Note: the PDK is modified. The flow below ran on ASAP7 with modified .lib files, in which the cells' delays, pin capacitances and power were randomly rescaled. The results are therefore not those of the original ASAP7. The other PDK files (.lef, .gds, wire RC) are unchanged.

--- src/rtl/bram_1rport_1wport_read_arbiter_if.sv ---
// Bundle of the arbiter's request, response, write and BRAM-facing signals.
// slave  : the arbiter side. It takes requests, write commands and BRAM read data,
//          and drives grants, responses and the BRAM next_* inputs.
// master : the environment side, which drives requests, writes and BRAM read data.
// Signals:
//   req_valid/req_index/req_ready : per-requester read request and one-hot grant
//   resp_valid/resp_id/resp_data  : read response, one cycle after the grant
//   wr_byte_en/wr_index/wr_data   : write command; nonzero byte enables mean a write
//   bram_*                        : BRAM next_* inputs and the BRAM last_rdata output
interface bram_1rport_1wport_read_arbiter_if #(
    parameter int unsigned OUTER_WIDTH = 32,
    parameter int unsigned INNER_WIDTH = 32,
    parameter int unsigned NUM_REQ     = 4
);
    localparam int unsigned IW = $clog2(OUTER_WIDTH);
    localparam int unsigned RW = $clog2(NUM_REQ);
    localparam int unsigned BW = INNER_WIDTH / 8;

    logic [NUM_REQ-1:0]          req_valid;
    logic [NUM_REQ-1:0][IW-1:0]  req_index;
    logic [NUM_REQ-1:0]          req_ready;
    logic                        resp_valid;
    logic [RW-1:0]               resp_id;
    logic [INNER_WIDTH-1:0]      resp_data;
    logic [BW-1:0]               wr_byte_en;
    logic [IW-1:0]               wr_index;
    logic [INNER_WIDTH-1:0]      wr_data;
    logic                        bram_ren;
    logic [IW-1:0]               bram_rindex;
    logic [BW-1:0]               bram_wen_byte;
    logic [IW-1:0]               bram_windex;
    logic [INNER_WIDTH-1:0]      bram_wdata;
    logic [INNER_WIDTH-1:0]      bram_rdata;

    modport slave (
        input  req_valid, req_index, wr_byte_en, wr_index, wr_data, bram_rdata,
        output req_ready, resp_valid, resp_id, resp_data,
               bram_ren, bram_rindex, bram_wen_byte, bram_windex, bram_wdata
    );

    modport master (
        output req_valid, req_index, wr_byte_en, wr_index, wr_data, bram_rdata,
        input  req_ready, resp_valid, resp_id, resp_data,
               bram_ren, bram_rindex, bram_wen_byte, bram_windex, bram_wdata
    );
endinterface

--- src/rtl/bram_1rport_1wport_read_arbiter.sv ---
// Front end for one bram_1rport_1wport. It shares the single read port among NUM_REQ
// requesters using round-robin arbitration, and it passes the write port straight
// through. Read data returns one cycle after the grant, tagged with the requester ID.
// A write to the index being read in the same cycle is merged into the response byte
// by byte, so every read returns post-write data.
// Ports:
//   CLK  : clock
//   nRST : asynchronous reset, active low
//   bus  : bram_1rport_1wport_read_arbiter_if.slave (requests, responses, write, BRAM)
module bram_1rport_1wport_read_arbiter #(
    parameter int unsigned OUTER_WIDTH = 32,
    parameter int unsigned INNER_WIDTH = 32,
    parameter int unsigned NUM_REQ     = 4
) (
    input logic                               CLK,
    input logic                               nRST,
    bram_1rport_1wport_read_arbiter_if.slave  bus
);
    localparam int unsigned IW = $clog2(OUTER_WIDTH);
    localparam int unsigned RW = $clog2(NUM_REQ);
    localparam int unsigned BW = INNER_WIDTH / 8;

    logic [RW-1:0]          rr_ptr_q;
    logic                   rsp_pend_q;
    logic [RW-1:0]          rsp_id_q;
    logic [BW-1:0]          fwd_mask_q;
    logic [INNER_WIDTH-1:0] fwd_data_q;

    logic                   grant;
    logic [RW-1:0]          grant_id;
    logic [RW-1:0]          rr_ptr_d;
    logic [IW-1:0]          rindex;
    logic                   fwd_hit;

    // Scan from rr_ptr upward (mod NUM_REQ) and take the first valid requester.
    always_comb begin
        int unsigned scan;
        grant    = 1'b0;
        grant_id = '0;
        scan     = 0;
        for (int unsigned k = 0; k < NUM_REQ; k++) begin
            scan = 32'(rr_ptr_q) + k;
            if (scan >= NUM_REQ) begin
                scan = scan - NUM_REQ;
            end
            if (!grant && bus.req_valid[scan]) begin
                grant    = 1'b1;
                grant_id = RW'(scan);
            end
        end
    end

    always_comb begin
        for (int unsigned i = 0; i < NUM_REQ; i++) begin
            bus.req_ready[i] = grant && (grant_id == RW'(i));
        end
    end

    assign rindex          = grant ? bus.req_index[grant_id] : '0;
    assign bus.bram_ren    = grant;
    assign bus.bram_rindex = rindex;
    assign rr_ptr_d        = (grant_id == RW'(NUM_REQ - 1)) ? '0 : grant_id + 1'b1;

    assign bus.bram_wen_byte = bus.wr_byte_en;
    assign bus.bram_windex   = bus.wr_index;
    assign bus.bram_wdata    = bus.wr_data;

    // The BRAM returns the old word when it is read and written at one index in the
    // same cycle. Those write bytes are captured here and merged into the response.
    assign fwd_hit = grant && (|bus.wr_byte_en) && (bus.wr_index == rindex);

    always_ff @(posedge CLK or negedge nRST) begin
        if (!nRST) begin
            rr_ptr_q   <= '0;
            rsp_pend_q <= 1'b0;
            rsp_id_q   <= '0;
            fwd_mask_q <= '0;
            fwd_data_q <= '0;
        end else begin
            rsp_pend_q <= grant;
            if (grant) begin
                rr_ptr_q <= rr_ptr_d;
                rsp_id_q <= grant_id;
            end
            fwd_mask_q <= fwd_hit ? bus.wr_byte_en : '0;
            if (fwd_hit) begin
                fwd_data_q <= bus.wr_data;
            end
        end
    end

    assign bus.resp_valid = rsp_pend_q;
    assign bus.resp_id    = rsp_id_q;

    always_comb begin
        for (int unsigned b = 0; b < BW; b++) begin
            bus.resp_data[8*b +: 8] = fwd_mask_q[b] ? fwd_data_q[8*b +: 8]
                                                    : bus.bram_rdata[8*b +: 8];
        end
    end
endmodule

--- src/flat_wrapper.sv ---
// flat-port wrapper written by rule: the top's interface ports become plain ports
module bram_1rport_1wport_read_arbiter_flat 
#(
    parameter int unsigned OUTER_WIDTH = 32,
    parameter int unsigned INNER_WIDTH = 32,
    parameter int unsigned NUM_REQ     = 4
)
  (CLK, nRST, bus_req_valid, bus_req_index, bus_wr_byte_en, bus_wr_index, bus_wr_data, bus_bram_rdata, bus_req_ready, bus_resp_valid, bus_resp_id, bus_resp_data, bus_bram_ren, bus_bram_rindex, bus_bram_wen_byte, bus_bram_windex, bus_bram_wdata);
  bram_1rport_1wport_read_arbiter_if #(.OUTER_WIDTH(OUTER_WIDTH), .INNER_WIDTH(INNER_WIDTH), .NUM_REQ(NUM_REQ)) bus_i ();
  input logic CLK;
  input logic nRST;
  input wire logic [$bits(bus_i.req_valid)-1:0] bus_req_valid;
  input wire logic [$bits(bus_i.req_index)-1:0] bus_req_index;
  input wire logic [$bits(bus_i.wr_byte_en)-1:0] bus_wr_byte_en;
  input wire logic [$bits(bus_i.wr_index)-1:0] bus_wr_index;
  input wire logic [$bits(bus_i.wr_data)-1:0] bus_wr_data;
  input wire logic [$bits(bus_i.bram_rdata)-1:0] bus_bram_rdata;
  output wire logic [$bits(bus_i.req_ready)-1:0] bus_req_ready;
  output wire logic [$bits(bus_i.resp_valid)-1:0] bus_resp_valid;
  output wire logic [$bits(bus_i.resp_id)-1:0] bus_resp_id;
  output wire logic [$bits(bus_i.resp_data)-1:0] bus_resp_data;
  output wire logic [$bits(bus_i.bram_ren)-1:0] bus_bram_ren;
  output wire logic [$bits(bus_i.bram_rindex)-1:0] bus_bram_rindex;
  output wire logic [$bits(bus_i.bram_wen_byte)-1:0] bus_bram_wen_byte;
  output wire logic [$bits(bus_i.bram_windex)-1:0] bus_bram_windex;
  output wire logic [$bits(bus_i.bram_wdata)-1:0] bus_bram_wdata;
  assign bus_i.req_valid = bus_req_valid;
  assign bus_i.req_index = bus_req_index;
  assign bus_i.wr_byte_en = bus_wr_byte_en;
  assign bus_i.wr_index = bus_wr_index;
  assign bus_i.wr_data = bus_wr_data;
  assign bus_i.bram_rdata = bus_bram_rdata;
  assign bus_req_ready = bus_i.req_ready;
  assign bus_resp_valid = bus_i.resp_valid;
  assign bus_resp_id = bus_i.resp_id;
  assign bus_resp_data = bus_i.resp_data;
  assign bus_bram_ren = bus_i.bram_ren;
  assign bus_bram_rindex = bus_i.bram_rindex;
  assign bus_bram_wen_byte = bus_i.bram_wen_byte;
  assign bus_bram_windex = bus_i.bram_windex;
  assign bus_bram_wdata = bus_i.bram_wdata;
  bram_1rport_1wport_read_arbiter #(.OUTER_WIDTH(OUTER_WIDTH), .INNER_WIDTH(INNER_WIDTH), .NUM_REQ(NUM_REQ)) u_core (.CLK(CLK), .nRST(nRST), .bus(bus_i));
endmodule
--- config.mk ---
export PLATFORM = asap7
export DESIGN_NAME = bram_1rport_1wport_read_arbiter_flat
export DESIGN_NICKNAME = d
export VERILOG_FILES = /design/src/rtl/bram_1rport_1wport_read_arbiter_if.sv /design/src/rtl/bram_1rport_1wport_read_arbiter.sv /design/src/flat_wrapper.sv
export SDC_FILE = /design/constraint.sdc
export NUM_CORES = 1
export LEC_CHECK = 0
export BUFFER_PORTS_ARGS = -buffer_cell BUFx2_ASAP7_75t_R
export CORE_MARGIN = 3
export CORE_UTILIZATION = 25
export CORNER = TC
export CTS_BUF_LIST = BUFx4_ASAP7_75t_R
export CTS_CLUSTER_DIAMETER = 50
export CTS_CLUSTER_SIZE = 12
export DETAILED_ROUTE_END_ITERATION = 12
export PLACE_DENSITY = 0.6
export SLEW_MARGIN = 20
export SYNTH_ARGS = -nofsm -noshare
export SYNTH_HDL_FRONTEND = slang
export SYNTH_SLANG_ARGS = --single-unit
export TC_NLDM_LIB_FILES = /design/modified/asap7sc7p5t_AO_RVT_TT_nldm_211120.lib /design/modified/asap7sc7p5t_INVBUF_RVT_TT_nldm_220122.lib /design/modified/asap7sc7p5t_OA_RVT_TT_nldm_211120.lib /design/modified/asap7sc7p5t_SIMPLE_RVT_TT_nldm_211120.lib /design/modified/asap7sc7p5t_SEQ_RVT_TT_nldm_220123.lib
--- constraint.sdc ---
# times in ps, capacitances in fF
create_clock -name CLK -period 280 [get_ports CLK]
set_clock_uncertainty 15 [all_clocks]
set_input_delay 14 -clock CLK [delete_from_list [all_inputs] [get_ports CLK]]
set_output_delay 14 -clock CLK [all_outputs]
set_load 5 [all_outputs]
--- asap7_excerpts/config.mk ---
# Excerpt of asap7/config.mk
# A value set with ?= is a default, which the design's own settings replace.
export DONT_USE_CELLS          = *x1p*_ASAP7* *xp*_ASAP7*
export DONT_USE_CELLS          += SDF* ICG*
export IO_PLACER_H             ?= M4
export IO_PLACER_V             ?= M5
export MIN_ROUTING_LAYER       ?= M2
export MIN_CLK_ROUTING_LAYER   ?= M4
export MAX_ROUTING_LAYER       ?= M7
--- asap7_excerpts/tech.lef ---
# Excerpt of asap7/lef/asap7_tech_1x_201209.lef
LAYER M2
  TYPE ROUTING ;
  DIRECTION HORIZONTAL ;
  WIDTH 0.018 ;
  PITCH 0.045 0.036 ;
END M2
LAYER M3
  TYPE ROUTING ;
  DIRECTION VERTICAL ;
  PITCH 0.036 ;
  WIDTH 0.018 ;
END M3
LAYER M4
  TYPE ROUTING ;
  DIRECTION HORIZONTAL ;
  PITCH 0.048 ;
  WIDTH 0.024 ;
END M4
LAYER M5
  TYPE ROUTING ;
  DIRECTION VERTICAL ;
  PITCH 0.048 ;
  WIDTH 0.024 ;
END M5
LAYER M6
  TYPE ROUTING ;
  DIRECTION HORIZONTAL ;
  PITCH 0.064 ;
  WIDTH 0.032 ;
END M6
LAYER M7
  TYPE ROUTING ;
  DIRECTION VERTICAL ;
  PITCH 0.064 ;
  WIDTH 0.032 ;
  TYPE ROUTING ;
  DIRECTION VERTICAL ;
END M7
# Excerpt of asap7/lef/asap7sc7p5t_28_R_1x_220121a.lef
SITE asap7sc7p5t
  CLASS CORE ;
  SIZE 0.054 BY 0.270 ;
END asap7sc7p5t
--- asap7_excerpts/setRC.tcl ---
# Excerpt of asap7/setRC.tcl
# kohm/um and fF/um, for estimates until the routed wires are extracted.
set_layer_rc -layer M2 -resistance 4.62311E-02 -capacitance 1.84542E-01
set_layer_rc -layer M3 -resistance 3.63251E-02 -capacitance 1.53955E-01
set_layer_rc -layer M4 -resistance 2.03083E-02 -capacitance 1.89434E-01
set_layer_rc -layer M5 -resistance 1.93005E-02 -capacitance 1.71593E-01
set_layer_rc -layer M6 -resistance 1.18619E-02 -capacitance 1.76146E-01
set_layer_rc -layer M7 -resistance 1.25311E-02 -capacitance 1.47030E-01
set_wire_rc -signal -resistance 3.23151E-02 -capacitance 1.73323E-01
set_wire_rc -clock -resistance 5.13971E-02 -capacitance 1.44549E-01
--- asap7_excerpts/modified/cells.lib ---
/* Modified .lib (not the original ASAP7 values) */
/* An excerpt, not the whole library; the values are the modified ones that the flow read. Cells:
   for some kinds of gate, the type with the most instances after synthesis of run 1. It also covers
   part of the worst setup path after synthesis of run 1. Some of that path's arcs have their delay
   table, with only the index points near the path's slews and loads. Of an arc's conditions, only
   those that set its delay on the path are kept. Further tables are examples, with their first few
   index points only. All files have the units and conditions of the first. Other cells, attributes
   and tables are omitted. */
/* /design/modified/asap7sc7p5t_AO_RVT_TT_nldm_211120.lib (modified) */
library (asap7sc7p5t_AO_RVT_TT_nldm_211120) {
  delay_model : table_lookup;
  capacitive_load_unit (1,ff);
  leakage_power_unit : "1pW";
  time_unit : "1ps";
  voltage_unit : "1V";
  nom_voltage : 0.7;
  lu_table_template (delay_template_7x7_x1) {
    variable_1 : input_net_transition;
    variable_2 : total_output_net_capacitance;
  }
  cell (AO21x1_ASAP7_75t_R) {
    area : 0.08748;
    leakage_power () {
      value : 183.213;
    }
    pin (Y) {
      direction : output;
      function : "(A1 * A2) + (B)";
    }
    pin (A1) {
      direction : input;
      capacitance : 0.539344;
      rise_capacitance : 0.539344;
      fall_capacitance : 0.531055;
    }
    pin (A2) {
      direction : input;
      capacitance : 0.552919;
      rise_capacitance : 0.552919;
      fall_capacitance : 0.552522;
    }
    pin (B) {
      direction : input;
      capacitance : 0.553615;
      rise_capacitance : 0.547575;
      fall_capacitance : 0.553615;
    }
  }
  cell (AO221x2_ASAP7_75t_R) {
    area : 0.16038;
    pin (Y) {
      direction : output;
      function : "(A1 * A2) + (B1 * B2) + (C)";
      timing () {
        related_pin : "C";
        timing_sense : positive_unate;
        timing_type : combinational;
        when : "(A1 * !A2 * B1 * !B2)";
        cell_fall (delay_template_7x7_x1) {
          index_1 ("5, 10, 20");
          index_2 ("2.88, 5.76");
          values ( \
            "30.871, 35.9803", \
            "31.8474, 36.9365", \
            "33.7419, 38.8619" \
          );
        }
      }
    }
    pin (A1) {
      direction : input;
      capacitance : 0.457209;
      rise_capacitance : 0.450465;
      fall_capacitance : 0.457209;
    }
    pin (A2) {
      direction : input;
      capacitance : 0.42402;
      rise_capacitance : 0.422091;
      fall_capacitance : 0.42402;
    }
    pin (B1) {
      direction : input;
      capacitance : 0.502032;
      rise_capacitance : 0.501849;
      fall_capacitance : 0.502032;
    }
    pin (B2) {
      direction : input;
      capacitance : 0.470175;
      rise_capacitance : 0.470175;
      fall_capacitance : 0.464829;
    }
    pin (C) {
      direction : input;
      capacitance : 0.466845;
      rise_capacitance : 0.460466;
      fall_capacitance : 0.466845;
    }
  }
}
/* /design/modified/asap7sc7p5t_INVBUF_RVT_TT_nldm_220122.lib (modified) */
library (asap7sc7p5t_INVBUF_RVT_TT_nldm_211120) {
  lu_table_template (delay_template_7x7_x1) {
    variable_1 : input_net_transition;
    variable_2 : total_output_net_capacitance;
  }
  power_lut_template (power_template_7x7_x1) {
    variable_1 : input_transition_time;
    variable_2 : total_output_net_capacitance;
  }
  cell (BUFx2_ASAP7_75t_R) {
    area : 0.0729;
    leakage_power () {
      value : 234.653;
    }
    pin (Y) {
      direction : output;
      function : "A";
      internal_power () {
        related_pin : "A";
        rise_power (power_template_7x7_x1) {
          index_1 ("5, 10");
          index_2 ("1.44, 2.88, 5.76");
          values ( \
            "0.24331, 0.254946, 0.265453", \
            "0.238207, 0.248877, 0.260775" \
          );
        }
      }
    }
    pin (A) {
      direction : input;
      capacitance : 0.406052;
      rise_capacitance : 0.406052;
      fall_capacitance : 0.406015;
    }
  }
  cell (BUFx6f_ASAP7_75t_R) {
    area : 0.1458;
    pin (Y) {
      direction : output;
      function : "A";
      timing () {
        related_pin : "A";
        timing_sense : positive_unate;
        timing_type : combinational;
        cell_fall (delay_template_7x7_x1) {
          index_1 ("5, 10, 20, 40");
          index_2 ("2.88, 5.76, 11.52");
          values ( \
            "8.40357, 9.59528, 11.588", \
            "9.37347, 10.5662, 12.5629", \
            "11.268, 12.4438, 14.4408", \
            "14.4551, 15.6892, 17.7555" \
          );
        }
      }
    }
    pin (A) {
      direction : input;
      capacitance : 0.914181;
      rise_capacitance : 0.913284;
      fall_capacitance : 0.914181;
    }
  }
  cell (INVx1_ASAP7_75t_R) {
    area : 0.04374;
    leakage_power () {
      value : 81.8541;
    }
    pin (Y) {
      direction : output;
      function : "!A";
      timing () {
        related_pin : "A";
        timing_sense : negative_unate;
        timing_type : combinational;
        cell_rise (delay_template_7x7_x1) {
          index_1 ("5, 10, 20");
          index_2 ("0.72, 1.44, 2.88");
          values ( \
            "5.87108, 8.36506, 13.2392", \
            "7.39446, 9.87351, 14.716", \
            "9.85422, 12.9783, 17.9899" \
          );
        }
      }
    }
    pin (A) {
      direction : input;
      capacitance : 0.570334;
      rise_capacitance : 0.570334;
      fall_capacitance : 0.570075;
    }
  }
}
/* /design/modified/asap7sc7p5t_OA_RVT_TT_nldm_211120.lib (modified) */
library (asap7sc7p5t_OA_RVT_TT_nldm_211120) {
  lu_table_template (delay_template_7x7_x1) {
    variable_1 : input_net_transition;
    variable_2 : total_output_net_capacitance;
  }
  cell (OA211x2_ASAP7_75t_R) {
    area : 0.11664;
    leakage_power () {
      value : 158.446;
    }
    pin (Y) {
      direction : output;
      function : "(A1 * B * C) + (A2 * B * C)";
    }
    pin (A1) {
      direction : input;
      capacitance : 0.346545;
      rise_capacitance : 0.343017;
      fall_capacitance : 0.346545;
    }
    pin (A2) {
      direction : input;
      capacitance : 0.367005;
      rise_capacitance : 0.366822;
      fall_capacitance : 0.367005;
    }
    pin (B) {
      direction : input;
      capacitance : 0.279607;
      rise_capacitance : 0.279607;
      fall_capacitance : 0.27516;
    }
    pin (C) {
      direction : input;
      capacitance : 0.287162;
      rise_capacitance : 0.287162;
      fall_capacitance : 0.281058;
    }
  }
  cell (OA222x2_ASAP7_75t_R) {
    area : 0.17496;
    pin (Y) {
      direction : output;
      function : "(A1 * B1 * C1) + (A1 * B1 * C2) + (A1 * B2 * C1) + (A1 * B2 * C2) + (A2 * B1 * C1) + (A2 * B1 * C2) + (A2 * B2 * C1) + (A2 * B2 * C2)";
      timing () {
        related_pin : "B1";
        timing_sense : positive_unate;
        timing_type : combinational;
        when : "(A1 * A2 * !B2 * !C1 * C2)";
        cell_fall (delay_template_7x7_x1) {
          index_1 ("5, 10");
          index_2 ("1.44, 2.88");
          values ( \
            "23.928, 27.0462", \
            "25.1646, 28.2808" \
          );
        }
      }
    }
    pin (A1) {
      direction : input;
      capacitance : 0.41824;
      rise_capacitance : 0.418157;
      fall_capacitance : 0.41824;
    }
    pin (A2) {
      direction : input;
      capacitance : 0.387255;
      rise_capacitance : 0.382423;
      fall_capacitance : 0.387255;
    }
    pin (B1) {
      direction : input;
      capacitance : 0.386664;
      rise_capacitance : 0.386664;
      fall_capacitance : 0.382086;
    }
    pin (B2) {
      direction : input;
      capacitance : 0.354228;
      rise_capacitance : 0.353569;
      fall_capacitance : 0.354228;
    }
    pin (C1) {
      direction : input;
      capacitance : 0.389422;
      rise_capacitance : 0.389422;
      fall_capacitance : 0.384272;
    }
    pin (C2) {
      direction : input;
      capacitance : 0.365783;
      rise_capacitance : 0.365783;
      fall_capacitance : 0.365518;
    }
  }
}
/* /design/modified/asap7sc7p5t_SIMPLE_RVT_TT_nldm_211120.lib (modified) */
library (asap7sc7p5t_SIMPLE_RVT_TT_nldm_211120) {
  lu_table_template (delay_template_7x7_x1) {
    variable_1 : input_net_transition;
    variable_2 : total_output_net_capacitance;
  }
  power_lut_template (power_template_7x7_x1) {
    variable_1 : input_transition_time;
    variable_2 : total_output_net_capacitance;
  }
  cell (AND3x1_ASAP7_75t_R) {
    area : 0.08748;
    leakage_power () {
      value : 152.148;
    }
    pin (Y) {
      direction : output;
      function : "(A * B * C)";
      timing () {
        related_pin : "B";
        timing_sense : positive_unate;
        timing_type : combinational;
        cell_fall (delay_template_7x7_x1) {
          index_1 ("5, 10");
          index_2 ("0.72, 1.44, 2.88");
          values ( \
            "9.87455, 11.6855, 15.0046", \
            "11.1249, 12.9433, 16.2671" \
          );
        }
      }
      internal_power () {
        related_pin : "C";
        rise_power (power_template_7x7_x1) {
          index_1 ("5, 10");
          index_2 ("0.72, 1.44, 2.88");
          values ( \
            "0.149032, 0.155533, 0.162521", \
            "0.144131, 0.150335, 0.157364" \
          );
        }
      }
    }
    pin (A) {
      direction : input;
      capacitance : 0.642833;
      rise_capacitance : 0.642121;
      fall_capacitance : 0.642833;
    }
    pin (B) {
      direction : input;
      capacitance : 0.602786;
      rise_capacitance : 0.602786;
      fall_capacitance : 0.5898;
    }
    pin (C) {
      direction : input;
      capacitance : 0.601996;
      rise_capacitance : 0.601996;
      fall_capacitance : 0.587812;
    }
  }
  cell (NAND2x1_ASAP7_75t_R) {
    area : 0.08748;
    leakage_power () {
      value : 134.116;
    }
    pin (Y) {
      direction : output;
      function : "(!A) + (!B)";
    }
    pin (A) {
      direction : input;
      capacitance : 0.861459;
      rise_capacitance : 0.861459;
      fall_capacitance : 0.829955;
    }
    pin (B) {
      direction : input;
      capacitance : 0.861588;
      rise_capacitance : 0.860293;
      fall_capacitance : 0.861588;
    }
  }
  cell (NAND2x2_ASAP7_75t_R) {
    area : 0.1458;
    pin (Y) {
      direction : output;
      function : "(!A) + (!B)";
      timing () {
        related_pin : "B";
        timing_sense : negative_unate;
        timing_type : combinational;
        cell_rise (delay_template_7x7_x1) {
          index_1 ("5, 10");
          index_2 ("1.44, 2.88");
          values ( \
            "4.19365, 5.70237", \
            "5.04455, 6.53939" \
          );
        }
      }
    }
    pin (A) {
      direction : input;
      capacitance : 1.67218;
      rise_capacitance : 1.67218;
      fall_capacitance : 1.60736;
    }
    pin (B) {
      direction : input;
      capacitance : 1.77438;
      rise_capacitance : 1.77318;
      fall_capacitance : 1.77438;
    }
  }
  cell (NOR2x1_ASAP7_75t_R) {
    area : 0.08748;
    leakage_power () {
      value : 94.3722;
    }
    pin (Y) {
      direction : output;
      function : "(!A * !B)";
      timing () {
        related_pin : "A";
        timing_sense : negative_unate;
        timing_type : combinational;
        cell_rise (delay_template_7x7_x1) {
          index_1 ("5, 10, 20");
          index_2 ("0.72, 1.44, 2.88");
          values ( \
            "4.84299, 6.30702, 9.19117", \
            "5.62759, 7.10318, 10.0023", \
            "6.87332, 8.51527, 11.43" \
          );
        }
      }
    }
    pin (A) {
      direction : input;
      capacitance : 1.08147;
      rise_capacitance : 1.04084;
      fall_capacitance : 1.08147;
    }
    pin (B) {
      direction : input;
      capacitance : 1.09855;
      rise_capacitance : 1.09855;
      fall_capacitance : 1.09589;
    }
  }
  cell (OR2x2_ASAP7_75t_R) {
    area : 0.08748;
    leakage_power () {
      value : 181.725;
    }
    pin (Y) {
      direction : output;
      function : "(A) + (B)";
    }
    pin (A) {
      direction : input;
      capacitance : 0.420575;
      rise_capacitance : 0.41123;
      fall_capacitance : 0.420575;
    }
    pin (B) {
      direction : input;
      capacitance : 0.432234;
      rise_capacitance : 0.432234;
      fall_capacitance : 0.431234;
    }
  }
  cell (OR3x2_ASAP7_75t_R) {
    area : 0.10206;
    pin (Y) {
      direction : output;
      function : "(A) + (B) + (C)";
      timing () {
        related_pin : "C";
        timing_sense : positive_unate;
        timing_type : combinational;
        cell_fall (delay_template_7x7_x1) {
          index_1 ("5, 10, 20, 40");
          index_2 ("2.88, 5.76");
          values ( \
            "22.7289, 26.5634", \
            "23.387, 27.2126", \
            "24.5622, 28.4072", \
            "26.8131, 30.6489" \
          );
        }
      }
    }
    pin (A) {
      direction : input;
      capacitance : 0.490912;
      rise_capacitance : 0.490912;
      fall_capacitance : 0.490295;
    }
    pin (B) {
      direction : input;
      capacitance : 0.457423;
      rise_capacitance : 0.447985;
      fall_capacitance : 0.457423;
    }
    pin (C) {
      direction : input;
      capacitance : 0.48179;
      rise_capacitance : 0.472183;
      fall_capacitance : 0.48179;
    }
  }
  cell (TIEHIx1_ASAP7_75t_R) {
    area : 0.04374;
    leakage_power () {
      value : 1.28018;
    }
    pin (H) {
      direction : output;
      function : "1";
    }
  }
}
/* /design/modified/asap7sc7p5t_SEQ_RVT_TT_nldm_220123.lib (modified) */
library (asap7sc7p5t_SEQ_RVT_TT_nldm_220123) {
  lu_table_template (delay_template_7x7) {
    variable_1 : input_net_transition;
    variable_2 : total_output_net_capacitance;
  }
  power_lut_template (passive_power_template_7x1) {
    variable_1 : input_transition_time;
  }
  cell (DFFASRHQNx1_ASAP7_75t_R) {
    area : 0.37908;
    leakage_power () {
      value : 444.375;
    }
    pin (QN) {
      direction : output;
      function : "IQN";
      timing () {
        related_pin : "CLK";
        timing_sense : non_unate;
        timing_type : rising_edge;
        cell_fall (delay_template_7x7) {
          index_1 ("5, 10, 20");
          index_2 ("0.72, 1.44");
          values ( \
            "39.7604, 44.1811", \
            "41.0611, 45.492", \
            "43.6128, 48.0448" \
          );
        }
      }
    }
    pin (CLK) {
      direction : input;
      capacitance : 0.356432;
      rise_capacitance : 0.356432;
      fall_capacitance : 0.355044;
      internal_power () {
        when : "(!D * !RESETN * !SETN * !QN)";
        rise_power (passive_power_template_7x1) {
          index_1 ("5, 10");
          values ( \
            "0.232302, 0.229774" \
          );
        }
      }
    }
    pin (D) {
      direction : input;
      capacitance : 0.432493;
      rise_capacitance : 0.432493;
      fall_capacitance : 0.430241;
    }
    pin (RESETN) {
      direction : input;
      capacitance : 0.569638;
      rise_capacitance : 0.569638;
      fall_capacitance : 0.567739;
    }
    pin (SETN) {
      direction : input;
      capacitance : 0.831176;
      rise_capacitance : 0.829475;
      fall_capacitance : 0.831176;
    }
    ff (IQN,IQNN) {
      clear : "!SETN";
      clocked_on : "CLK";
      next_state : "!D";
      preset : "!RESETN";
    }
  }
}
# results with the modified .lib
# The excerpt's cells in the synthesized netlist of run 1
# synth_cells_by_type
lib_cell	n	area_um2
BUFx2	63	4.593
INVx1	44	1.925
DFFASRHQNx1	41	15.542
AND3x1	38	3.324
AO21x1	34	2.974
NOR2x1	32	2.799
OA211x2	18	2.100
NAND2x1	6	0.525
OR2x2	6	0.525
BUFx6f	2	0.292
OA222x2	1	0.175
AO221x2	1	0.160
NAND2x2	1	0.146
OR3x2	1	0.102
TIEHIx1	1	0.044
types not in the excerpt (17)	84	10.337
all cells	373	45.562

# Worst setup path after synthesis of run 1, arc by arc
# OpenSTA, ideal clock, no wires.
# synth_launch
kind	register to register
launch_clk_at_ps	0.0
# synth_arcs
lib_cell	arc	edges	input_transition_ps	fanout	load_cap_fF	cell_delay_ps
DFFASRHQNx1	CLK to QN	rise to fall	0.0	1	0.91	39.6
BUFx6f	A to Y	fall to fall	17.5	8	4.76	11.6
AND3x1	B to Y	fall to fall	5.4	1	0.47	9.3
AO221x2	C to Y	fall to fall	4.6	5	3.50	31.9
OR3x2	C to Y	fall to fall	16.8	6	3.41	24.9
OA211x2	C to Y	fall to fall	12.4	3	2.18	33.3
OA21x2	A2 to Y	fall to fall	14.5	1	0.38	19.2
OA222x2	B1 to Y	fall to fall	6.3	1	0.91	23.1
BUFx6f	A to Y	fall to fall	9.5	10	10.57	12.1
NAND2x2	B to Y	fall to rise	8.8	5	2.26	5.7
BUFx3	A to Y	rise to rise	11.3	10	5.55	12.6
AO21x2	A2 to Y	rise to rise	10.8	1	0.43	15.0
# synth_capture
arrival_time_ps	238.4
required_time_ps	251.1
setup_slack_ps	12.7

# results with the modified .lib
==> summary.md, run 1 <==
| Metric | Value |
|---|---|
| Status | `finished clean` |
| Compound-Gate Fraction of Synth Area | `0.286` |
| Setup Viol. Count Final | `0` |
| CP Buf/Inv Count | `4` |
| Leakage Power | `around 76 nW` |
| Final hold violations | `0` |
| Synth Cell Area | `~46 um^2` |
| Critical path's top delay family | `compound AO/OA/AOI/OAI gates` |
| Max-cap violations | `0` |
| Number of global-route vias before repair | `between 4000 and 5000` |
| Root Driver | `BUFx4` |
| Area leader, netlist | `DFFASRHQNx1` |
| Share of layout cells above drive strength 1 | `0.589` |
| Worst slew pin tran | `between 100 and 150 ps` |
| Setup_tns | `0 ps` |
| TritonCTS clock tree | `done` |
| Slowest stage delay, CP | `around 52 ps` |
| Die Height | `19.5 um` |
| Int Power | `about 0.00060 W` |
| # DRC | `0` |
| Switching share of power | `0.394` |
| Sequential element share of the synthesized area | `0.341` |
| Hold path depth | `4` |
| H-tree Lvls | `2` |
| Async SR Flop Fraction | `1.00` |
| Tmin final | `around 280 ps` |
| Post-DP HPWL | `about 1400 um` |
| R2R depth | `11` |
| Largest net degree at the start of global routing | `42` |
| Logic pwr share | `0.619` |
| GRT overflow | `0` |
| Die Width | `19.5 um` |
| Adder-cell area share of the yosys netlist | `0` |
| Drt wl/cell | `~2.3 um` |
| Gr usage total | `0.0512` |
| Worst vdd ir | `about 2.7 mV` |
| Final core occ | `0.368` |
| PD cells | `about 15000 mW/mm^2` |
| Synth unique cells | `32` |
| Critical Path RT | `280 ps` |
| Max-slew violation count | `0` |
| Combinational family with the most area after synthesis | `compound AO/OA/AOI/OAI gates` |
| WP data arrival | `between 200 and 300 ps` |
| Drt via density | `about 5.9` |
| Critical path type | `flip-flop to flip-flop` |
| Multi-input logic area | `21.8 um^2` |
| Setup ws final | `approximately 4 ps` |
| Final #Nets | `about 720` |
| Fraction of synthesized cell area in xor and xnor cells | `0` |
| Vias post-DR | `roughly 4300` |
| Post-Place Worst Slack | `0.162 ps` |
| DRT antenna net count | `0` |
| Mapped Avg Cell Area | `about 0.12 um^2` |
| Power share of the clock group | `0.099` |
| Critical path's slowest cell | `DFFASRHQNx1` |
| Gpl congestion | `approximately 0.53` |
| IO buf count | `around 180` |
| Crit path depth | `11` |
| CTS Sinks | `just over 40` |
| Starting Density | `0.256` |
| Pwr Total | `0.000982 W` |
| FILL cells | `899` |
| DRT Pass-1 Iters | `3` |
| Syn Inst Count | `about 370` |
| Number of top-level pins | `185` |
| Yosys top cell area share | `0.341` |
| CTS Buffer Depth | `2` |
| CTS clk-pin slew, worst paths | `approximately 12 ps` |
| CP Capture Type | `flip-flop` |
| Ranking of synthesized cells by area | `DFFASRHQNx1 (34%), BUFx2 (10%), AND3x1 (7.3%)` |
| DR iter-0 viols | `roughly 100` |
| Die area | `roughly 380 um^2` |
| Area delta synth->final | `43.6%` |
| Simple-gate share of the synthesized area | `0.191` |
| Final hold slack | `roughly 1.1 ps` |
| Fmax achieved | `between 3000 and 4000 MHz` |
| Most used DFF post-synth | `DFFASRHQNx1` |
| HP Class | `input port to flip-flop` |
| Yosys reg bits | `41` |
| First-pass GRT wire length | `2420 um` |
| Startpoint types | `flip-flop` |
| Number of buffers created by CTS | `5` |
| Yosys warns | `1` |
| Largest fanout on the critical path | `15` |
| Sequential cell area | `between 15 and 20 um^2` |
| CP Cell Sequence | `BUFx3 -> AO221x1 -> BUFx3 -> OA211x2 -> OA21x2 -> OA21x2 -> OA222x2 -> BUFx6f -> NAND2x2 -> BUFx6f -> AO21x2` |
| FP Rows | `between 40 and 50` |
| Skew-Pair Late Insertion Delay | `~29 ps` |
| Total Wirelength | `approximately 1700 um` |
| Switching pwr | `around 0.00039 W` |
| Max_slew headroom | `0.647` |
| CORE AREA | `between 150 and 200 um^2` |
| Tcrit/Tclk final | `0.986` |
| Antenna diode count | `0` |
| Flop pwr share | `0.282` |
==> layout make-up <==
| cell class | instances | share of cell area |
|---|---|---|
| multi-input cells | 214 | 0.332 |
| repair buffers | 278 | 0.320 |
| flip-flops and latches | 41 | 0.238 |
| well taps | 98 | 0.0437 |
| inverters | 44 | 0.0294 |
| tie cells | 41 | 0.0274 |
| clock buffers | 5 | 0.00780 |
| clock inverters | 2 | 0.00178 |
==> cell families (layout without fill, tap and decap cells) <==
logic type      after synthesis  in the layout
compound gates              118            118
buf+inv                     117            329
flops                        41             41
other cells                   1             41
simple gates                 96             96
==> cells in the final DEF (no fill, tap or decap), types with 6 or more instances in the layout <==
| master | instances |
|---|---|
| BUFx2 | 260 |
| INVx1 | 45 |
| DFFASRHQNx1 | 41 |
| TIEHIx1 | 41 |
| AND3x1 | 38 |
| AO21x1 | 34 |
| NOR2x1 | 32 |
| AO21x2 | 30 |
| OA211x2 | 18 |
| OA21x2 | 17 |
| BUFx3 | 11 |
| BUFx6f | 7 |
| NAND2x1 | 6 |
| OR2x2 | 6 |
==> sequential cells by signal, summed over array words and instances (netlist names) <==
register,count
u_core.fwd_data_q,32
u_core.fwd_mask_q,4
u_core.bus.resp_id,2
u_core.rr_ptr_q,2
u_core.bus.resp_valid,1
==> cell usage after synthesis (all sizes together), types with 4 or more instances <==
master	n
OA21	17
BUF	73
OR2	6
DFFASRHQN	41
OAI21	5
OA31	4
NAND2	7
NOR2	32
AND2	4
OR3	4
INV	44
AO21	64
OA211	18
AND3	38
==> metrics by stage <==
stage	std cells	cell area, um^2
after CTS	718	65.0
final	723	65.4
after global placement	635	58.8
after global routing	723	65.4
after detailed placement	635	58.8
after floorplan	413	47.3
==> timing repair <==
item / in CTS / in global routing
setup endpoints to repair: 23 / 16
pin swaps: 1 / 3
hold buffers: 74 / 2
setup buffers: 2 / 3
gates resized for setup: 0 / 1
endpoints found under the hold margin: 78 / 2
gates cloned: 0 / 0
==> path summary, 6_finish.rpt <==
| check | from | end | slack [ps] |
|---|---|---|---|
| hold / removal | bus_wr_data[14] | u_core.fwd_data_q[14] | 1 |
| hold reg to reg | u_core.bus.resp_id[1] | u_core.bus.resp_id[1] | 27 |
| setup reg to reg | u_core.rr_ptr_q[0] | u_core.fwd_data_q[6] | 4 |
| setup / recovery | u_core.rr_ptr_q[0] | u_core.fwd_data_q[6] | 4 |
| max in group asynchronous | nRST | u_core.fwd_data_q[3] | 224 |
| min in group asynchronous | nRST | u_core.fwd_data_q[11] | 3 |
==> metal layers <==
| layer | vias up | wire [um] | GRT usage |
|---|---|---|---|
| M1 | 1667 | - | - |
| M2 | 2181 | 549 | 0.0907 |
| M3 | 334 | 630 | 0.0827 |
| M4 | 88 | 320 | 0.0479 |
| M5 | 2 | 185 | 0.0360 |
| M6 | 2 | 0 | 0 |
| M7 | - | 0 | 0 |
==> worst register-to-register path, stage by stage (launching register included) <==
cell	delay [ps]
DFFASRHQNx1	52
BUFx3	15
AO221x1	25
BUFx3	10
OA211x2	29
OA21x2	19
OA21x2	20
OA222x2	25
BUFx6f	10
NAND2x2	10
BUFx6f	11
AO21x2	21
==> power groups by stage <==
stage	Sequential, W	Combinational (W)	Clock, W
2_1_floorplan	0.000268	0.000475	0
3_3_place_gp	0.000279	0.000564	0
3_5_place_dp	0.000280	0.000569	0
4_1_cts	0.000278	0.000601	0.000100
5_1_grt	0.000282	0.000638	0.000105
6_report	0.000277	0.000608	0.0000968
No activity file was read; power rests on OpenSTA's default activity.
==> run 2, diff against run 1 <==
--- a/config.mk
+++ b/config.mk
@@ -6,7 +6,6 @@
 export NUM_CORES = 1
 export LEC_CHECK = 0
 export BUFFER_PORTS_ARGS = -buffer_cell BUFx2_ASAP7_75t_R
-export CORE_MARGIN = 3
 export CORE_UTILIZATION = 25
 export CORNER = TC
 export CTS_BUF_LIST = BUFx4_ASAP7_75t_R
==> constraint.sdc (replaced) <==
# times in ps, capacitances in fF
create_clock -name CLK -period 300 [get_ports CLK]
set_clock_uncertainty 15 [all_clocks]
set_input_delay 15 -clock CLK [delete_from_list [all_inputs] [get_ports CLK]]
set_output_delay 15 -clock CLK [all_outputs]
set_load 5 [all_outputs]
# results with the modified .lib
==> summary.md, run 2 (synthesized netlist as in run 1, its figures left out) <==
| Metric | Value |
|---|---|
| TritonCTS clock tree | `done` |
| Most flops, register | `u_core.fwd_data_q` |
| WHS Endpoint | `u_core.fwd_data_q[13]` |
| Tcrit/Tclk final | `0.974` |
| Starting Density | `0.256` |
| Drt via density | `5.87` |
| Final #Nets | `699` |
| Leading cell type in the layout, fill and taps excluded | `BUFx2` |
| First-pass GRT wire length | `slightly below 2000 um` |
| R2r setup slk | `just under 8 ps` |
| WP data arrival | `between 200 and 300 ps` |
| Die Width | `around 16 um` |
| R2r startpoint | `u_core.rr_ptr_q[1]` |
| Startpoint types | `flip-flop` |
| Unrepaired setup endpoints after global routing | `no` |
| Critical path's slowest cell | `DFFASRHQNx1` |
| Antenna diode count | `0` |
| Total Wirelength | `~1300 um` |
| DR iter-0 viols | `63` |
| Drt wl/cell | `approximately 1.8 um` |
| Post-Place Worst Slack | `7.29 ps` |
| Largest register FFs | `32` |
| IO buf count | `about 180` |
| Number of buffers created by CTS | `5` |
| CORE AREA | `approximately 180 um^2` |
| CTS clk-pin slew, worst paths | `12 ps` |
| Max-slew violation count | `0` |
| Setup_tns | `0 ps` |
| Largest fanout on the critical path | `19` |
| CP Capture Type | `flip-flop` |
| Fmax achieved | `roughly 3400 MHz` |
| Largest net degree at the start of global routing | `42` |
| Root Driver | `BUFx4` |
| Area delta synth->final | `38.8%` |
| R2R depth | `10` |
| Setup Viol. Count Final | `0` |
| Number of global-route vias before repair | `a little over 4000` |
| Critical path's top delay family | `compound AO/OA/AOI/OAI gates` |
| Die area | `~240 um^2` |
| Hold path startpoint | `bus_wr_data[13]` |
| FP Rows | `49` |
| Most used cell, CP | `OA211x2` |
| PD cells | `13800 mW/mm^2` |
| DRT Pass-1 Iters | `4` |
| Slowest stage delay, CP | `about 55 ps` |
| CP Buf/Inv Count | `2` |
| Worst slew pin tran | `116 ps` |
| HP Class | `input port to flip-flop` |
| CTS Buffer Depth | `2` |
| Tmin final | `292 ps` |
| GRT overflow | `0` |
| # DRC | `0` |
| Worst R2R End | `u_core.fwd_data_q[16]` |
| Largest registers | `u_core.fwd_data_q x32, u_core.fwd_mask_q x4` |
| Critical path type | `flip-flop to flip-flop` |
| Number of top-level pins | `185` |
| Most frequent cells in the layout | `BUFx2 (246), INVx1 (44), DFFASRHQNx1 (41), TIEHIx1 (41), AND3x1 (38)` |
| Leakage Power | `roughly 70 nW` |
| DRT antenna net count | `0` |
| Gr usage total | `0.0629` |
| Worst vdd ir | `approximately 2.3 mV` |
| Setup ws final | `about 8 ps` |
| CP Cell Sequence | `BUFx3 -> OAI21x1 -> AO221x1 -> OA211x2 -> OA211x2 -> NOR3x1 -> OA222x2 -> BUFx4f -> AO21x1 -> OA21x2` |
| Status | `finished clean` |
| Critical Path RT | `300 ps` |
| Max_slew headroom | `0.638` |
| Die Height | `15.5 um` |
| Gpl congestion | `0.543` |
| Skew-Pair Late Insertion Delay | `between 20 and 30 ps` |
| Hold path depth | `4` |
| Final hold violations | `0` |
| Max-cap violations | `0` |
| Vias post-DR | `around 4100` |
| Share of layout cells above drive strength 1 | `0.572` |
| Post-DP HPWL | `around 1000 um` |
| CTS Sinks | `41` |
| H-tree Lvls | `2` |
-- run 2: changes by cell type in the layout (fill, tap and decap cells not counted) --
cell and change:
AND4x1 +1, AND4x2 -1, BUFx2 -14, BUFx3 -7
BUFx4f +1, BUFx6f -6, INVx1 -1, INVx2 +1
INVx3 +1, NAND2x2 +1
-- run 2: cell type report --
type / count / area, um^2
Fill cell: 914 / 115
Multi-Input combinational cell: 215 / 21.9
Timing Repair Buffer: 252 / 18.5
Sequential cell: 41 / 15.5
Tap cell: 98 / 2.86
Inverter: 44 / 1.94
Tie cell: 41 / 1.79
Clock buffer: 5 / 0.510
Clock inverter: 3 / 0.190
-- run 2: how the worst max path moves through the flow --
stage	cells past startpoint	startpoint	endpoint
after floorplan	11	u_core.rr_ptr_q[0]	u_core.fwd_data_q[0]
after global placement	8	u_core.rr_ptr_q[1]	u_core.fwd_data_q[16]
after detailed placement	8	u_core.rr_ptr_q[1]	u_core.fwd_data_q[4]
after CTS	8	u_core.rr_ptr_q[1]	u_core.fwd_data_q[4]
after global routing	10	u_core.rr_ptr_q[1]	u_core.fwd_data_q[16]
final	10	u_core.rr_ptr_q[1]	u_core.fwd_data_q[16]
-- run 2: metrics by stage --
| stage | area (um^2) | std cells | power [W] | util | hold slack (ps) |
|---|---|---|---|---|---|
| 5_1_grt | 63.3 | 699 | 0.000914 | 0.356 | 0.126 |
| 3_5_place_dp | 57.8 | 627 | 0.000761 | 0.325 | 11.0 |
| 2_1_floorplan | 47.3 | 413 | 0.000693 | - | -16.1 |
| 3_3_place_gp | 57.8 | 627 | 0.000756 | 0.325 | 10.6 |
| 6_report | 63.3 | 699 | 0.000876 | 0.356 | 1.10 |
| 4_1_cts | 62.7 | 693 | 0.000874 | 0.352 | 0.106 |
-- run 2: timing repair --
item | in CTS | in global routing
hold buffers | 58 | 4
setup endpoints to repair | 0 | 32
hold endpoints to repair | 78 | 4
gates resized for setup | 0 | 3
setup buffers | 0 | 1
-- run 2: power by group --
group / total, W / internal [W] / switching [W]
Clock: 0.0000943 / 0.0000468 / 0.0000475
Sequential: 0.000260 / 0.000208 / 0.0000523
Combinational: 0.000521 / 0.000266 / 0.000256
Total: 0.000876 / 0.000521 / 0.000355
-- run 2: metal layers --
layer	vias to the layer above	track usage	share of wire	wire length, um
M7	-	0	0	0
M6	0	0	0	0
M5	0	0.0280	0.062	78
M4	87	0.0282	0.11	141
M3	296	0.117	0.43	540
M2	2103	0.136	0.39	495
M1	1619	-	-	-
-- run 2: tightest hold or removal path: stages --
cell    delay, ps
BUFx2           8
BUFx2           9
AND3x1          9
AO21x2         14
==> run 3, diff against run 2 <==
--- a/config.mk
+++ b/config.mk
@@ -12,7 +12,7 @@
 export CTS_CLUSTER_DIAMETER = 50
 export CTS_CLUSTER_SIZE = 12
 export DETAILED_ROUTE_END_ITERATION = 12
-export PLACE_DENSITY = 0.6
+export PLACE_DENSITY = 0.62
 export SLEW_MARGIN = 20
 export SYNTH_ARGS = -nofsm -noshare
 export SYNTH_HDL_FRONTEND = slang
# results with the modified .lib
==> summary.md, run 3 (synthesized netlist as in run 1, its figures left out) <==
| Metric | Value |
|---|---|
| Worst slew pin tran | `114 ps` |
| Startpoint types | `flip-flop` |
| Largest registers | `u_core.fwd_data_q x32, u_core.fwd_mask_q x4` |
| CP Capture Type | `flip-flop` |
| Post-DP HPWL | `1030 um` |
| Switching pwr | `about 0.00035 W` |
| Setup ws final | `just under 9 ps` |
| Die Width | `~16 um` |
| CTS Sinks | `a little over 40` |
| First-pass GRT wire length | `2010 um` |
| Largest net degree at the start of global routing | `42` |
| Design Area, Final | `63.0 um^2` |
| Number of global-route vias before repair | `4123` |
| Most frequent cells in the layout | `BUFx2 (240), INVx1 (44), DFFASRHQNx1 (41), TIEHIx1 (41), AND3x1 (38)` |
| FP Rows | `49` |
| Antenna diode count | `0` |
| Resized cells post-CTS | `0` |
| Most flops, register | `u_core.fwd_data_q` |
| CTS clk-pin slew, worst paths | `between 10 and 15 ps` |
| Drt via density | `6.00` |
| Tmin final | `291 ps` |
| H-tree Lvls | `2` |
| Worst vdd ir | `between 3 and 4 mV` |
| Gr usage total | `0.0639` |
| Number of setup buffers added after CTS | `0` |
| Skew-Pair Late Insertion Delay | `roughly 28 ps` |
| PD cells | `13900 mW/mm^2` |
| Final hold violations | `0` |
| Most used cell, CP | `OA211x2` |
| Die Height | `15.5 um` |
| GRT overflow | `0` |
| CP Buf/Inv Count | `2` |
| Vias post-DR | `around 4200` |
| TritonCTS clock tree | `done` |
| HP Class | `input port to flip-flop` |
| # DRC | `0` |
| Number of top-level pins | `between 150 and 200` |
| DR iter-0 viols | `95` |
| Max-cap violations | `0` |
| CORE AREA | `between 150 and 200 um^2` |
| Setup_tns | `0 ps` |
| Flop pwr share | `0.297` |
| Status | `finished clean` |
| Die area | `about 240 um^2` |
| Drt wl/cell | `1.84 um` |
| Fin cells | `696` |
| Critical path's top delay family | `compound AO/OA/AOI/OAI gates` |
| Unrepaired setup endpoints after global routing | `no` |
| Int Power | `~0.00052 W` |
| Largest fanout on the critical path | `25` |
| Share of layout cells above drive strength 1 | `0.570` |
| Setup Viol. Count Final | `0` |
| WP data arrival | `around 290 ps` |
| Final #Nets | `between 600 and 700` |
| IO buf count | `184` |
| Post-Place Worst Slack | `about 19 ps` |
| Leading cell type in the layout, fill and taps excluded | `BUFx2` |
| Leakage Power | `69.8 nW` |
| Gpl congestion | `about 0.56` |
| Tcrit/Tclk final | `0.971` |
| Root Driver | `BUFx4` |
| Number of buffers created by CTS | `5` |
| CTS Buffer Depth | `2` |
| Max_slew headroom | `0.645` |
| Area delta synth->final | `38.2%` |
| Critical Path RT | `about 300 ps` |
| Switching share of power | `0.403` |
| Post-DP Area | `between 50 and 60 um^2` |
| Starting Density | `0.256` |
| Fmax achieved | `3430 MHz` |
| Total Wirelength | `1280 um` |
| Critical path type | `flip-flop to flip-flop` |
| DRT Pass-1 Iters | `3` |
| Critical path's slowest cell | `DFFASRHQNx1` |
| CP Cell Sequence | `INVx1 -> AOI221x1 -> OA211x2 -> OA211x2 -> OA21x2 -> OA222x2 -> NAND2x2 -> BUFx6f -> AO21x2` |
| Largest register FFs | `32` |
| Slowest stage delay, CP | `52 ps` |
| DRT antenna net count | `0` |
| Power share of the clock group | `0.105` |
| Max-slew violation count | `0` |
| Logic pwr share | `0.598` |
| Dpl cells | `~630` |
==> run 3: through the flow <==
step           total power, W  hold WS, ps   util
2_1_floorplan        0.000693        -16.1      -
4_1_cts              0.000881        0.416  0.352
3_3_place_gp         0.000767         11.0  0.327
6_report             0.000878         1.08  0.354
5_1_grt              0.000914        0.205  0.354
3_5_place_dp         0.000772         11.4  0.327
==> run 3: worst reg2reg max path: cells and delay by family (launching register included) <==
kind,cells,stage delay [ps]
DFF,1,52
AOI/OAI and AO/OA,6,164
and+or+nand+nor,1,11
buffers and inverters,2,35
==> run 3: path summary, 6_finish.rpt <==
path / slack [ps] / end / depth (start not counted) / from
worst max-delay path: 9 / u_core.fwd_data_q[1] / 9 / u_core.rr_ptr_q[1]
worst min-delay path: 1 / u_core.fwd_data_q[25] / 4 / bus_wr_data[25]
worst max register to register: 9 / u_core.fwd_data_q[1] / 9 / u_core.rr_ptr_q[1]
worst min register to register: 27 / u_core.bus.resp_id[0] / 1 / u_core.bus.resp_id[0]
max in group asynchronous: 243 / u_core.bus.resp_id[0] / 4 / nRST
min in group asynchronous: 2 / u_core.fwd_data_q[10] / 4 / nRST
==> run 3: routing by layer <==
layer | up-vias | track usage | wire length, um
M7 | - | 0 | 0
M6 | 0 | 0 | 0
M5 | 0 | 0.0292 | 87
M4 | 84 | 0.0274 | 157
M3 | 319 | 0.118 | 562
M2 | 2164 | 0.140 | 471
M1 | 1612 | - | -
==> run 3: power by group through the flow <==
stage / Combinational (W) / Clock, W / Sequential [W]
finish: 0.000524 / 0.0000925 / 0.000261
detailed placement: 0.000509 / 0 / 0.000263
global route: 0.000548 / 0.000100 / 0.000265
CTS: 0.000525 / 0.0000949 / 0.000261
floorplan: 0.000443 / 0 / 0.000250
global placement: 0.000504 / 0 / 0.000263
==> run 3: layout make-up <==
| type | count | area, um^2 |
|---|---|---|
| clock buffers | 5 | 0.510 |
| clock inverters | 3 | 0.190 |
| fillers | 874 | 115 |
| inverters | 44 | 1.92 |
| multi-input cells | 214 | 21.7 |
| flip-flops and latches | 41 | 15.5 |
| well taps | 98 | 2.86 |
| tie cells | 41 | 1.79 |
| repair buffers | 250 | 18.4 |
==> run 3: timing repair <==
| action | 4_1_cts | 5_1_grt |
|---|---|---|
| hold buffers | 52 | 4 |
| endpoints found under the hold margin | 78 | 4 |
| setup endpoints to repair | 0 | 0 |
